[src/rtl/wbm_byte_cmd.sv]
// wbm_byte_cmd: byte-stream command parser driving a single-beat Wishbone master.
// A frame (OP, address bytes, optional write data bytes; all MSB first) becomes
// one WB read or write. The result goes back on the tx byte stream as a status
// byte, followed by the read data when a read completes with ack.
//
// Ports
//   wb_clk_i, wb_rst_i        clock, synchronous active-high reset
//   rx_data_i/valid_i/ready_o command byte stream in (valid/ready handshake)
//   tx_data_o/valid_o/ready_i response byte stream out (valid/ready handshake)
//   wbm_*                     Wishbone master (cyc, stb, we, sel, adr, dat, ack, err)
module wbm_byte_cmd #(
  parameter int BUS_DATA_WIDTH = 32,
  parameter int BUS_ADDR_WIDTH = 8,
  parameter int TIMEOUT        = 255
)(
  input  logic                        wb_clk_i,
  input  logic                        wb_rst_i,
  input  logic [7:0]                  rx_data_i,
  input  logic                        rx_valid_i,
  output logic                        rx_ready_o,
  output logic [7:0]                  tx_data_o,
  output logic                        tx_valid_o,
  input  logic                        tx_ready_i,
  output logic                        wbm_cyc_o,
  output logic                        wbm_stb_o,
  output logic                        wbm_we_o,
  output logic [BUS_DATA_WIDTH/8-1:0] wbm_sel_o,
  output logic [BUS_ADDR_WIDTH-1:0]   wbm_adr_o,
  output logic [BUS_DATA_WIDTH-1:0]   wbm_dat_o,
  input  logic [BUS_DATA_WIDTH-1:0]   wbm_dat_i,
  input  logic                        wbm_ack_i,
  input  logic                        wbm_err_i
);
  localparam int DB = BUS_DATA_WIDTH / 8;
  localparam int AB = (BUS_ADDR_WIDTH + 7) / 8;
  localparam int AW = AB * 8;

  localparam logic [7:0] ST_OK    = 8'hA5;
  localparam logic [7:0] ST_ERR   = 8'hEE;
  localparam logic [7:0] ST_TO    = 8'hE0;
  localparam logic [7:0] ST_BADOP = 8'hE1;

  typedef enum logic [2:0] {
    S_IDLE, S_ADDR, S_DATA, S_BUS, S_DROP, S_STAT, S_RDAT
  } state_t;

  state_t                    state_q, state_d;
  logic [7:0]                bcnt_q, bcnt_d;
  logic [15:0]               tcnt_q, tcnt_d;
  logic                      wr_q, wr_d;
  logic [7:0]                stat_q, stat_d;
  logic [AW-1:0]             adr_q, adr_d;
  logic [BUS_DATA_WIDTH-1:0] wdat_q, wdat_d;
  logic [BUS_DATA_WIDTH-1:0] rdat_q, rdat_d;
  logic                      rx_rdy_q;

  logic rx_fire, tx_fire, t_last;

  assign rx_fire = rx_valid_i & rx_ready_o;
  assign tx_fire = tx_valid_o & tx_ready_i;
  assign t_last  = (tcnt_q == 16'(TIMEOUT - 1));

  always_comb begin
    state_d = state_q;
    bcnt_d  = bcnt_q;
    tcnt_d  = tcnt_q;
    wr_d    = wr_q;
    stat_d  = stat_q;
    adr_d   = adr_q;
    wdat_d  = wdat_q;
    rdat_d  = rdat_q;
    case (state_q)
      S_IDLE: if (rx_fire) begin
        bcnt_d = 8'd0;
        if (rx_data_i == 8'h01) begin
          wr_d = 1'b1; state_d = S_ADDR;
        end else if (rx_data_i == 8'h02) begin
          wr_d = 1'b0; state_d = S_ADDR;
        end else begin
          // wr_d set so the status handshake never branches into read data
          wr_d = 1'b1; stat_d = ST_BADOP; state_d = S_STAT;
        end
      end
      S_ADDR: if (rx_fire) begin
        adr_d  = (adr_q << 8) | AW'(rx_data_i);
        bcnt_d = bcnt_q + 8'd1;
        if (bcnt_q == 8'(AB - 1)) begin
          bcnt_d  = 8'd0;
          tcnt_d  = 16'd0;
          state_d = wr_q ? S_DATA : S_BUS;
        end
      end
      S_DATA: if (rx_fire) begin
        wdat_d = (wdat_q << 8) | BUS_DATA_WIDTH'(rx_data_i);
        bcnt_d = bcnt_q + 8'd1;
        if (bcnt_q == 8'(DB - 1)) begin
          bcnt_d  = 8'd0;
          tcnt_d  = 16'd0;
          state_d = S_BUS;
        end
      end
      S_BUS: begin
        tcnt_d = tcnt_q + 16'd1;
        // priority: err over ack over timeout
        if (wbm_err_i) begin
          stat_d = ST_ERR; tcnt_d = 16'd0; state_d = S_DROP;
        end else if (wbm_ack_i) begin
          stat_d = ST_OK; tcnt_d = 16'd0; state_d = S_DROP;
          if (!wr_q) rdat_d = wbm_dat_i;
        end else if (t_last) begin
          stat_d = ST_TO; tcnt_d = 16'd0; state_d = S_DROP;
        end
      end
      S_DROP: begin
        // let a slave that holds ack until stb falls release it before the
        // next frame; a stuck ack only costs TIMEOUT cycles
        tcnt_d = tcnt_q + 16'd1;
        if (!wbm_ack_i || t_last) state_d = S_STAT;
      end
      S_STAT: if (tx_fire) begin
        bcnt_d  = 8'd0;
        state_d = (stat_q == ST_OK && !wr_q) ? S_RDAT : S_IDLE;
      end
      S_RDAT: if (tx_fire) begin
        rdat_d = rdat_q << 8;
        bcnt_d = bcnt_q + 8'd1;
        if (bcnt_q == 8'(DB - 1)) state_d = S_IDLE;
      end
      default: state_d = S_IDLE;
    endcase
  end

  always_ff @(posedge wb_clk_i) begin
    if (wb_rst_i) begin
      state_q  <= S_IDLE;
      bcnt_q   <= '0;
      tcnt_q   <= '0;
      wr_q     <= 1'b0;
      stat_q   <= '0;
      adr_q    <= '0;
      wdat_q   <= '0;
      rdat_q   <= '0;
      rx_rdy_q <= 1'b0;
    end else begin
      state_q  <= state_d;
      bcnt_q   <= bcnt_d;
      tcnt_q   <= tcnt_d;
      wr_q     <= wr_d;
      stat_q   <= stat_d;
      adr_q    <= adr_d;
      wdat_q   <= wdat_d;
      rdat_q   <= rdat_d;
      // registered from next state so ready tracks the parser with no bubble
      rx_rdy_q <= (state_d == S_IDLE) || (state_d == S_ADDR) || (state_d == S_DATA);
    end
  end

  assign rx_ready_o = rx_rdy_q;
  assign wbm_cyc_o  = (state_q == S_BUS);
  assign wbm_stb_o  = (state_q == S_BUS);
  assign wbm_we_o   = (state_q == S_BUS) & wr_q;
  assign wbm_sel_o  = '1;
  assign wbm_adr_o  = adr_q[BUS_ADDR_WIDTH-1:0];
  assign wbm_dat_o  = wdat_q;
  assign tx_valid_o = (state_q == S_STAT) || (state_q == S_RDAT);

  always_comb begin
    tx_data_o = 8'h00;
    if (state_q == S_STAT)      tx_data_o = stat_q;
    else if (state_q == S_RDAT) tx_data_o = rdat_q[BUS_DATA_WIDTH-1 -: 8];
  end

endmodule

[config.mk]
export PLATFORM = asap7
export DESIGN_NAME = wbm_byte_cmd
export DESIGN_NICKNAME = d
export VERILOG_FILES = /design/src/rtl/wbm_byte_cmd.sv
export SDC_FILE = /design/constraint.sdc
export NUM_CORES = 1
export LEC_CHECK = 0
export BUFFER_PORTS_ARGS = -buffer_cell BUFx2_ASAP7_75t_R
export CORE_UTILIZATION = 50
export CORNER = TC
export CTS_BUF_LIST = BUFx4_ASAP7_75t_R
export DETAILED_ROUTE_END_ITERATION = 6
export PLACE_DENSITY = 0.82
export SYNTH_ARGS = -nofsm -noshare
export SYNTH_HDL_FRONTEND = slang
export SYNTH_SLANG_ARGS = --single-unit
[constraint.sdc]
# times in ps, capacitances in fF
create_clock -name wb_clk_i -period 760 [get_ports wb_clk_i]
set_clock_uncertainty 15 [all_clocks]
set_input_delay 38 -clock wb_clk_i [delete_from_list [all_inputs] [get_ports wb_clk_i]]
set_output_delay 38 -clock wb_clk_i [all_outputs]
set_load 0.5 [all_outputs]
# [Word-level counts from Yosys, hierarchy flattened]
# Cells that the tools add are included.
# W data, S select, Z words.
[totals] regBits=109 input_bits=46
[op_classes] addsub=2 eq_ne=26 n_mux=49 bitwise=4 n_reduce_logical=21
[ops] op="$mux W32" count=4
[ops] op="$mux W8" count=15
[ops] op="$mux W16" count=7
[ops] op="$pmux W16 S4" count=1
[ops] op="$pmux W32 S2" count=1
[ops] op="$mux W3" count=15
[ops] op="$pmux W8 S5" count=1
[ops] op="$or A32 B8 Y32" count=1
[ops] op="$ne A2 B2 Y1 const B" count=11
[ops] op="$pmux W3 S7" count=1
[ops] op="$add A16 B1 Y16 const B" count=1
[ops] op="$eq A16 B8 Y1 const B" count=1
[ops] op="$eq A8 B2 Y1 const B" count=2
[ops] op="$pmux W8 S2" count=1
[ops] op="$reduce_and A5 Y1" count=3
[ops] op="$eq A3 B2 Y1 const B" count=3
[ops] op="$eq A3 B3 Y1 const B" count=3
[ops] op="$add A8 B1 Y8 const B" count=1
[ops] op="$eq A8 B1 Y1 const B" count=1
[ops] op="$eq A8 B8 Y1 const B" count=1
[ops] op="$logic_not A8 Y1" count=1
[ops] op="$eq A3 B1 Y1 const B" count=2
[ops] op="$logic_not A3 Y1" count=2
[ops] op="$reduce_and A2 Y1" count=3
[ops] op="other kinds (11)" count=20

# [Longest topological paths before layout]
# Gate-level depths: netlist of the first run.
[depth] word_depth=8 ltp_mapped=9 ltp_nobuf=7

# [Worst setup path before layout of the first run]
# Ideal clock, no wire load.
[synth_path] path_kind="reg-to-reg" start="reg state_q[2]" end="reg bcnt_q[7]" setup_time_ps=17.4 t_arrival_ps=285.5 setup_slack_ps=442.2 path_stages_with_launch=8 n_path_buf=2 synth_period_minus_slack_ps=317.8 cell_sequence="DFFHQNx1 BUFx2 BUFx3 AOI21x1 OR5x1 OR3x1 XOR2x2 AND2x2"
[synth_between] elab_chain_len=5 elab_cells_between_ends=15 cone_classes="eq/ne (9); mux (1); bitwise (1); reduce/logical (4)"
[synth_lines] element="start: declaration" line="47" source="state_t state_q, state_d;"
[synth_lines] element="start signal: assignment" line="145" source="state_q <= state_d;"
[synth_lines] element="$eq A3 B3 Y1" line="72, 165"
[synth_lines] element="$logic_or A1 B1 Y1" line="165" source="assign tx_valid_o = (state_q == S_STAT) || (state_q == S_RDAT);"
[synth_lines] element="$and A1 B1 Y1" line="60" source="assign tx_fire = tx_valid_o & tx_ready_i;"
[synth_lines] element="$ne A2 B2 Y1 (no line)"
[synth_lines] element="$reduce_and A6 Y1 (no line)"
[synth_lines] element="end signal: assignment" line="146" source="bcnt_q <= bcnt_d;"
[synth_lines] element="end: declaration" line="48" source="logic [7:0] bcnt_q, bcnt_d;"
# Parallel ways exist; a longest one is shown, timed or not.
# A chain may end at the register's enable or synchronous reset.

# [Final worst setup path of the first run]
[layout_path] start="reg state_q[2]" end="reg wdat_q[9] (netlist: wbm_dat_o[9])"
[layout_between] elab_chain_len=2
[layout_lines] element="$eq A3 B2 Y1" line="72" source="case (state_q)"
[layout_lines] element="$reduce_and A2 Y1 (no line)"
[layout_lines] element="end signal: assignment" line="151" source="wdat_q <= wdat_d;"
[layout_lines] element="end: declaration" line="53" source="logic [BUS_DATA_WIDTH-1:0] wdat_q, wdat_d;"
# No other way between the ends.

==> results of run 1 <==
## state kept, by name (all words and copies together), names as in the netlist
name	cells
stat_q	5
tcnt_q	16
wbm_dat_o	32
bcnt_q	8
wr_q	1
wbm_adr_o	8
rdat_q	32
state_q	3
rx_ready_o	1
## metrics by stage
step / cells / area (µm²)
finish: 784 / 88.02
global route: 784 / 88.02
CTS: 779 / 87.66
detailed placement: 722 / 82.64
global placement: 722 / 82.64
floorplan: 582 / 76.75
## layout by cell type (no fill, tap or decap), types with 11 or more instances in the layout
cell,synthesis,layout
AND3x1,23,23
OR4x1,11,11
AO21x1,50,50
AND2x2,14,14
DFFHQNx1,106,106
OA21x2,14,14
NOR2x1,19,19
BUFx2,40,144
AOI211x1,26,26
OA211x2,79,79
OR3x1,15,15
NAND2x1,37,37
OAI21x1,16,16
INVx1,62,62
## final cells by class
class | instances | share of cell area, %
multi-input cells | 359 | 44.09
flip-flops and latches | 106 | 35.12
repair buffers | 146 | 12.13
inverters | 63 | 3.180
well taps | 90 | 2.982
clock buffers | 10 | 1.160
clock inverters | 6 | 1.143
tie cells | 4 | 0.1988
## routing by layer
layer	track usage (%)	vias to the layer above	share of wire, %	wire, µm
M7	0	-	0	0
M6	0	0	0	0
M5	4.461	0	6.6	99
M4	2.368	89	8.6	129
M3	16.37	333	48	710
M2	19.37	3036	37	555
M1	-	2267	-	-
## how the worst max path moves through the flow
stage	depth (start not counted)	endpoint	slack [ps]
2_1_floorplan	7	bcnt_q[7]$_SDFFE_PP0P_	442
3_3_place_gp	3	wbm_dat_o[29]$_SDFFE_PP0P_	300
3_5_place_dp	3	wbm_dat_o[29]$_SDFFE_PP0P_	287
4_1_cts	3	wbm_dat_o[11]$_SDFFE_PP0P_	283
5_1_grt	3	wbm_dat_o[9]$_SDFFE_PP0P_	261
6_report	3	wbm_dat_o[9]$_SDFFE_PP0P_	278
## cell families after synthesis
family | after synthesis | synth area share, %
compound gates | 202 | 30.88
simple gates | 150 | 18.31
buf+inv | 113 | 8.944
flops | 106 | 40.34
xor+xnor | 7 | 1.465
other cells | 1 | 0.05709
## worst max-delay path: cells and delay by family, from the launching register on
family	cells	cell delay [ps]
AND/OR/NAND/NOR	2	264
AO/OA/AOI/OAI	1	70
flip-flops	1	119
## what timing repair did
action / CTS / global route
hold buffers: 41 / 5
endpoints found under the setup margin: 0 / 0
endpoints found under the hold margin: 49 / 5
## power groups by stage
| stage | registers (mW) | clock network (mW) | logic [mW] |
|---|---|---|---|
| finish | 0.175 | 0.0872 | 0.0473 |
| global route | 0.175 | 0.0931 | 0.0495 |
| CTS | 0.175 | 0.0883 | 0.0465 |
| detailed placement | 0.183 | 0 | 0.0428 |
| global placement | 0.182 | 0 | 0.0421 |
| floorplan | 0.180 | 0 | 0.0387 |
==> results by group, run 1 <==
STA
  – Setup tns final: 0 ps
  – Final setup fails: 0
  – Setup ws final: 278.4 ps
  – RSZ-0062 raised after global routing: no
  – Achievable Freq: 2076 MHz
  – Fin Hold WS: 3.656 ps
  – Final Cycle Share: 63.37%
  – Rel. slew slack: 25.08%
  – Hold Fails Final Rpt: 0
  – Final Slew Violations: 0
  – Min Tclk post-route: 481.6 ps
  – Worst-Margin Slew: 239.7 ps

Hold path
  – WHS Endpoint: rdat_q[7]$_SDFFE_PP0P_
  – Hold Path Origin: wbm_dat_i[7]
  – Hold depth: 4
  – Worst min path class: in2reg

Layout
  – Layout cell share with drive strength beyond 1: 42.22%
  – Area grow syn2layout: 14.88%
  – Layout fillers: 716
  – Core Util, Final: 58.84%
  – Diodes inserted: 0
  – Final nets: 735
  – FF+latch area: 30.91 µm²
  – Multi-input logic area: 38.81 µm²

Floorplan
  – DIE AREA: 206.7 µm²
  – Core Area: 149.6 µm²
  – Initial Util: 51.22%
  – IO Pins: 103
  – Num rows: 45
  – DIE HEIGHT: 14.38 µm
  – Die Width: 14.38 µm

Clock tree
  – Clock Path Buffers: 2
  – Clk sinks: 106
  – Clock transition at the registers of the reported paths: 33 ps
  – Root Driver: BUFx4
  – Clk Latency, worst-skew pair: 68 ps
  – # resized after CTS: 0
  – H-tree depth: 3
  – CTS tree: done
  – Total CTS buffers: 9
  – Post-CTS setup buffers: 0

Detailed routing
  – Final ANT Viol Nets: 0
  – Total Wirelength: 1.494 mm
  – DR WL/cell: 1.906 µm
  – DR pass1 iterations: 4
  – Residual DRC count: 0
  – Via count: 5725
  – Starting DRT DRC Count: 144
  – Vias per inst: 7.302

Setup path
  – R2R Setup Slk: 278 ps
  – Crit-path cells: AND3x1 -> NAND2x1 -> OA211x2
  – Worst setup SP type: register
  – Crit-path max FO: 35
  – Capture point of the worst reg-to-reg path: wbm_dat_o[9]$_SDFFE_PP0P_
  – Reg-to-Reg Start: state_q[2]$_SDFF_PP0_
  – WP data arrival: 531 ps
  – Slowest cell on the critical path: AND3x1
  – Worst R2R Path Depth: 3
  – Critical path type: reg2reg
  – Slowest cell delay on critical path: 137 ps
  – Worst Setup End Kind: register
  – Beginning of the critical path: state_q[2]$_SDFF_PP0_
  – Critical Path RT: 809 ps

Synth
  – Post-synth top area share: 40.34%
  – Post-Syn Instances: 579
  – Cell area after synthesis: 76.62 µm²
  – Top cells by count, synth: DFFHQNx1, OA211x2, INVx1
  – FF+latch count, synth: 106
  – Primary FF master, synth: DFFHQNx1
  – Yosys warning count: 1
  – Synth top area cells: DFFHQNx1, OA211x2, AOI211x1
  – Cell with the most instances after synthesis: DFFHQNx1
  – Post-synth ARST share: 0%
  – Post-synthesis sequential area ratio: 40.34%
  – Post-synth top area cell: DFFHQNx1
  – Syn_area_per_cell: 0.1323 µm²
  – Yosys cell types: 37

Placement
  – # port buffers: 98
  – Place WS: 286.8 ps
  – Gpl congestion: 0.6025
  – Detailed Place HPWL: 1.051 mm

Global route
  – First-pass GRT wire length: 2.394 mm
  – Global-route usage over all layers: 8.660%
  – Vias in the first global route: 5335
  – Total congestion overflow: 0
  – Largest net degree at the start of global routing: 67

Power
  – Combinational power share: 15.3%
  – Int Power: 219.4 µW
  – Pwr Total: 309.7 µW
  – Leakage: 82.92 nW
  – Sw power: 90.25 µW
  – Sw Ratio: 29.14%
  – Power per cell area: 3519 mW/mm²
  – Peak supply drop: 1041 µV
  – Flop pwr share: 56.6%
  – Clock share of power: 28.2%

Run status
  – Status: finished clean

Flow run
  – Max_cap viols: 0
(Power assumes the default switching activity.)
==> inputs of run 2 (changes only) <==
ABC_AREA = 1   (was unset)
PLACE_DENSITY = 0.81   (was 0.82)
clock period = 460 ps   (was 760 ps; I/O delays follow)
==> results by group, run 2 <==
Power
  – Pwr Total: 550.4 µW
  – Leakage: 89.33 nW
  – Power per cell area: 5626 mW/mm²
  – Int Power: 380.3 µW
  – Clock share of power: 24.0%
  – Combinational power share: 21.8%
  – Peak supply drop: 1938 µV
  – Sw Ratio: 30.89%
  – Sw power: 170.0 µW
  – Flop pwr share: 54.2%

Floorplan
  – Num rows: 47
  – Core Area: 163.8 µm²
  – IO Pins: 103
  – DIE HEIGHT: 14.93 µm
  – Die Width: 14.93 µm
  – Initial Util: 51.06%
  – DIE AREA: 223.0 µm²

Clock tree
  – Clk Latency, worst-skew pair: 67 ps
  – Root Driver: BUFx4
  – CTS tree: done
  – H-tree depth: 3
  – Clk sinks: 106
  – Post-CTS setup buffers: 0
  – Clock transition at the registers of the reported paths: 28 ps
  – Total CTS buffers: 9
  – Clock Path Buffers: 2

Placement
  – Detailed Place HPWL: 1.128 mm
  – Place WS: 49.88 ps
  – # port buffers: 98
  – Post-Place Cells: 830
  – Area after DPL: 90.31 µm²
  – Gpl congestion: 0.5828

STA
  – Final Cycle Share: 93.65%
  – Hold Fails Final Rpt: 0
  – Final Slew Violations: 0
  – Setup tns final: 0 ps
  – Worst-Margin Slew: 230.1 ps
  – Fin Hold WS: 3.675 ps
  – Rel. slew slack: 28.10%
  – Setup ws final: 29.22 ps
  – Min Tclk post-route: 430.8 ps
  – Achievable Freq: 2321 MHz
  – RSZ-0062 raised after global routing: no
  – Final setup fails: 0

Run status
  – Status: finished clean

Detailed routing
  – Residual DRC count: 0
  – Vias per inst: 6.561
  – DR pass1 iterations: 4
  – Total Wirelength: 1.591 mm
  – Final ANT Viol Nets: 0
  – Starting DRT DRC Count: 184
  – DR WL/cell: 1.713 µm
  – Via count: 6095

Layout
  – Most frequent cells in the layout: BUFx2, NAND2x1, DFFHQNx1
  – Final instance area: 97.83 µm²
  – Area grow syn2layout: 16.98%
  – Non-Filler Instances: 929
  – Layout fillers: 803
  – Most common cell after layout, fill and taps aside: BUFx2
  – Diodes inserted: 0
  – Final nets: 877
  – Core Util, Final: 59.73%
  – Layout cell share with drive strength beyond 1: 38.56%

Synth
  – Post-synth top area share: 36.96%
  – Yosys cell types: 32
  – Post-synthesis sequential area ratio: 36.96%
  – Yosys warning count: 1
  – Post-Syn Instances: 675
  – Cell area after synthesis: 83.63 µm²
  – Post-synth ARST share: 0%
  – Top cells by count, synth: NAND2x1, DFFHQNx1, INVx1
  – Primary FF master, synth: DFFHQNx1
  – Synth top area cells: DFFHQNx1, NAND2x1, AOI21x1
  – FF+latch count, synth: 106
  – Post-synth top area cell: DFFHQNx1
  – Cell with the most instances after synthesis: NAND2x1
  – Syn_area_per_cell: 0.1239 µm²

Setup path
  – R2R Setup Slk: 39 ps
  – Worst R2R Path Depth: 9
  – Reg-to-Reg Start: state_q[0]$_SDFF_PP0_
  – Crit-path max FO: 56
  – Capture point of the worst reg-to-reg path: bcnt_q[6]$_SDFFE_PP0P_
  – Worst Setup End Kind: output pin
  – Worst setup SP type: register
  – Critical Path RT: 422 ps
  – Worst setup endpoint: tx_data_o[0]
  – Critical path type: reg2out
  – Beginning of the critical path: state_q[0]$_SDFF_PP0_
  – WP data arrival: 393 ps

Global route
  – Vias in the first global route: 5854
  – Global-route usage over all layers: 8.947%
  – Largest net degree at the start of global routing: 65
  – First-pass GRT wire length: 2.665 mm
  – Total congestion overflow: 0

Flow run
  – Max_cap viols: 0

Hold path
  – Worst min path class: in2reg
==> run 2: routing by layer <==
layer  global-route usage, %  wire (µm)
M7                         0          0
M6                         0          0
M3                     18.04        797
M2                     19.59        594
M4                     2.580        137
M5                     3.324         62
==> run 2: cells by family after synthesis <==
group / share of synthesized area (%)
other: 0.05230
AO/OA/AOI/OAI: 25.59
buffers and inverters: 9.362
AND/OR/NAND/NOR: 26.50
flip-flops: 36.96
XOR/XNOR: 1.534
==> run 2: final cells by class <==
type | instances | area, µm² | area share [%]
tap | 94 | 2.741 | 2.802
inverter | 93 | 4.170 | 4.262
timing repair buffer | 185 | 13.59 | 13.89
sequential | 106 | 30.91 | 31.59
tie | 4 | 0.1750 | 0.1788
clock buffer | 10 | 1.021 | 1.043
clock inverter | 5 | 0.3791 | 0.3875
multi-input combinational | 432 | 44.85 | 45.84
==> run 2: power by group through the flow <==
stage	Sequential [mW]	Clock [mW]	Combinational, mW
after floorplan	0.307	0	0.0970
after global placement	0.310	0	0.106
after detailed placement	0.311	0	0.107
after CTS	0.298	0.134	0.120
after global routing	0.299	0.143	0.126
final	0.298	0.132	0.120
==> run 2: how the worst min path moves through the flow <==
stage | to | start | depth (start not counted) | slack (ps)
2_1_floorplan | stat_q[3]$_SDFFE_PP0P_ | wbm_err_i | 2 | 17
3_3_place_gp | bcnt_q[1]$_SDFFE_PP0P_ | bcnt_q[1]$_SDFFE_PP0P_ | 1 | 41
3_5_place_dp | stat_q[3]$_SDFFE_PP0P_ | wbm_err_i | 3 | 43
4_1_cts | stat_q[3]$_SDFFE_PP0P_ | wbm_err_i | 5 | 1
5_1_grt | rdat_q[0]$_SDFFE_PP0P_ | wbm_dat_i[0] | 5 | 0.9
6_report | bcnt_q[7]$_SDFFE_PP0P_ | wb_rst_i | 2 | 4
==> run 2: what timing repair did <==
action / 4_1_cts / 5_1_grt
endpoints found under the hold margin: 53 / 1
resized for setup: 0 / 0
hold buffers: 83 / 1
==> run 2: critical path, cell delays in order (launching register included) <==
cell and delay [ps]:
DFFHQNx1 82, INVx2 26, NOR2x2 21, NAND2x2 38, BUFx3 90, OAI22x1 27, BUFx2 27
==> inputs of run 3 (changes only) <==
==> constraint.sdc (replaced) <==
# times in ps, capacitances in fF
create_clock -name wb_clk_i -period 460 [get_ports wb_clk_i]
set_clock_uncertainty 15 [all_clocks]
set_input_delay 46 -clock wb_clk_i [delete_from_list [all_inputs] [get_ports wb_clk_i]]
set_output_delay 46 -clock wb_clk_i [all_outputs]
set_load 0.5 [all_outputs]
==> results by group, run 3 (same netlist as run 2, synthesis figures left out) <==
Run status
  – Status: finished clean

Setup path
  – CP Buf/Inv Count: 3
  – Crit-path cells: INVx2 -> NOR2x2 -> NAND2x2 -> BUFx4f -> OAI22x1 -> BUFx2
  – Worst setup SP type: register
  – R2R Setup Slk: 43 ps
  – Crit-path max FO: 56
  – Reg-to-Reg Start: state_q[0]$_SDFF_PP0_
  – Critical Path RT: 399 ps
  – Slowest cell on the critical path: DFFHQNx1
  – Worst R2R Path Depth: 9
  – WP data arrival: 379 ps
  – Slowest cell delay on critical path: 82 ps
  – Critical path type: reg2out
  – Capture point of the worst reg-to-reg path: bcnt_q[6]$_SDFFE_PP0P_
  – CP top delay family: buffers and inverters
  – Worst Setup End Kind: output pin

Clock tree
  – H-tree depth: 3
  – Clk Latency, worst-skew pair: 68 ps
  – Total CTS buffers: 9
  – Clock transition at the registers of the reported paths: 32 ps
  – Post-CTS setup buffers: 0
  – Root Driver: BUFx4
  – CTS tree: done
  – Clock Path Buffers: 2
  – Clk sinks: 106

Global route
  – Vias in the first global route: 5599
  – Total congestion overflow: 0
  – Global-route usage over all layers: 8.498%
  – Largest net degree at the start of global routing: 65
  – First-pass GRT wire length: 2.531 mm

Hold path
  – Worst min path class: in2reg
  – WHS Endpoint: stat_q[3]$_SDFFE_PP0P_
  – Hold Path Origin: wbm_err_i
  – Hold depth: 4

Layout
  – Layout cell share with drive strength beyond 1: 35.47%
  – Multi-input logic area: 44.85 µm²
  – Most frequent cells in the layout: BUFx2, NAND2x1, DFFHQNx1
  – Most common cell after layout, fill and taps aside: BUFx2
  – FF+latch area: 30.91 µm²
  – Final nets: 836
  – Area grow syn2layout: 13.63%
  – Diodes inserted: 0
  – Layout fillers: 794

Power
  – Pwr Total: 552.3 µW
  – Power per cell area: 5812 mW/mm²
  – Leakage: 86.85 nW
  – Peak supply drop: 1896 µV

Floorplan
  – Num rows: 47
  – IO Pins: 103
  – Core Area: 163.8 µm²
  – Die Width: 14.93 µm
  – DIE AREA: 223.0 µm²
  – DIE HEIGHT: 14.93 µm
  – Initial Util: 51.06%

STA
  – Hold Fails Final Rpt: 0
  – Final Slew Violations: 0
  – Min Tclk post-route: 439.8 ps
  – Setup tns final: 0 ps
  – Worst-Margin Slew: 150.9 ps
  – Rel. slew slack: 52.84%
  – RSZ-0062 raised after global routing: no
  – Final setup fails: 0
  – Achievable Freq: 2274 MHz
  – Setup ws final: 20.19 ps
  – Final Cycle Share: 95.61%

Placement
  – Place WS: 49.95 ps
  – # port buffers: 98
  – Detailed Place HPWL: 1.142 mm
  – Gpl congestion: 0.5690

Detailed routing
  – Vias per inst: 6.526
  – Final ANT Viol Nets: 0
  – Total Wirelength: 1.547 mm
  – Residual DRC count: 0
  – Via count: 5802
  – Starting DRT DRC Count: 116
  – DR WL/cell: 1.740 µm
  – DR pass1 iterations: 4

Flow run
  – Max_cap viols: 0
## run 3: changes by cell type in the layout (fill, tap and decap cells not counted)
cell	previous run	this run
INVx2	10	9
INVx3	0	1
BUFx3	2	3
INVx6	1	2
BUFx2	182	139
BUFx4f	0	1
## run 3: worst max-delay path by stage
stage,from,end,slack (ps),cells after the start
2_1_floorplan,state_q[0]$_SDFF_PP0_,tcnt_q[4]$_SDFFE_PP0P_,155,8
3_3_place_gp,state_q[0]$_SDFF_PP0_,bcnt_q[6]$_SDFFE_PP0P_,65,9
3_5_place_dp,state_q[0]$_SDFF_PP0_,bcnt_q[6]$_SDFFE_PP0P_,50,9
4_1_cts,state_q[0]$_SDFF_PP0_,tx_data_o[1],9,6
5_1_grt,state_q[0]$_SDFF_PP0_,tx_data_o[0],11,6
6_report,state_q[0]$_SDFF_PP0_,tx_data_o[0],20,6
## run 3: worst min-delay path: cells and delay by family
kind | cells | cell delay (ps)
compound gates | 1 | 10
simple gates | 1 | 14
buf+inv | 2 | 36
## run 3: repair_timing
item / in CTS / in global routing
gates resized for setup: 0 / 2
endpoints found under the hold margin: 41 / 0
endpoints found under the setup margin: 0 / 8
hold buffers: 41 / 0
## run 3: final cells by class
cell class / count / share of cell area (%)
multi-input combinational: 432 / 47.19
sequential: 106 / 32.53
timing repair buffer: 144 / 11.22
inverter: 93 / 4.388
tap: 94 / 2.884
clock buffer: 10 / 1.074
clock inverter: 6 / 0.5370
tie: 4 / 0.1841
## run 3: per-stage QoR
stage / util (%) / instance area, µm² / hold WS, ps / std cells
4_1_cts: 58.01 / 95.00 / 6.291 / 889
3_5_place_dp: 55.25 / 90.48 / 42.25 / 832
3_3_place_gp: 55.25 / 90.48 / 41.36 / 832
5_1_grt: 58.03 / 95.03 / 5.013 / 889
6_report: 58.03 / 95.03 / 5.857 / 889
2_1_floorplan: - / 83.76 / 39.47 / 678
## run 3: layer usage
metal / track usage (%) / wire length [µm] / up-vias
M3: 16.93 / 754 / 266
M4: 2.597 / 129 / 59
M7: 0 / 0 / -
M5: 2.721 / 53 / 0
M2: 19.10 / 609 / 3063
M1: - / - / 2414
M6: 0 / 0 / 0
## run 3: where the power goes
| group | internal [mW] | switching [mW] | leakage, nW | total [mW] |
|---|---|---|---|---|
| clock network | 0.0456 | 0.0942 | 1.78 | 0.140 |
| registers | 0.288 | 0.0102 | 23.2 | 0.298 |
| logic | 0.0443 | 0.0701 | 61.8 | 0.114 |
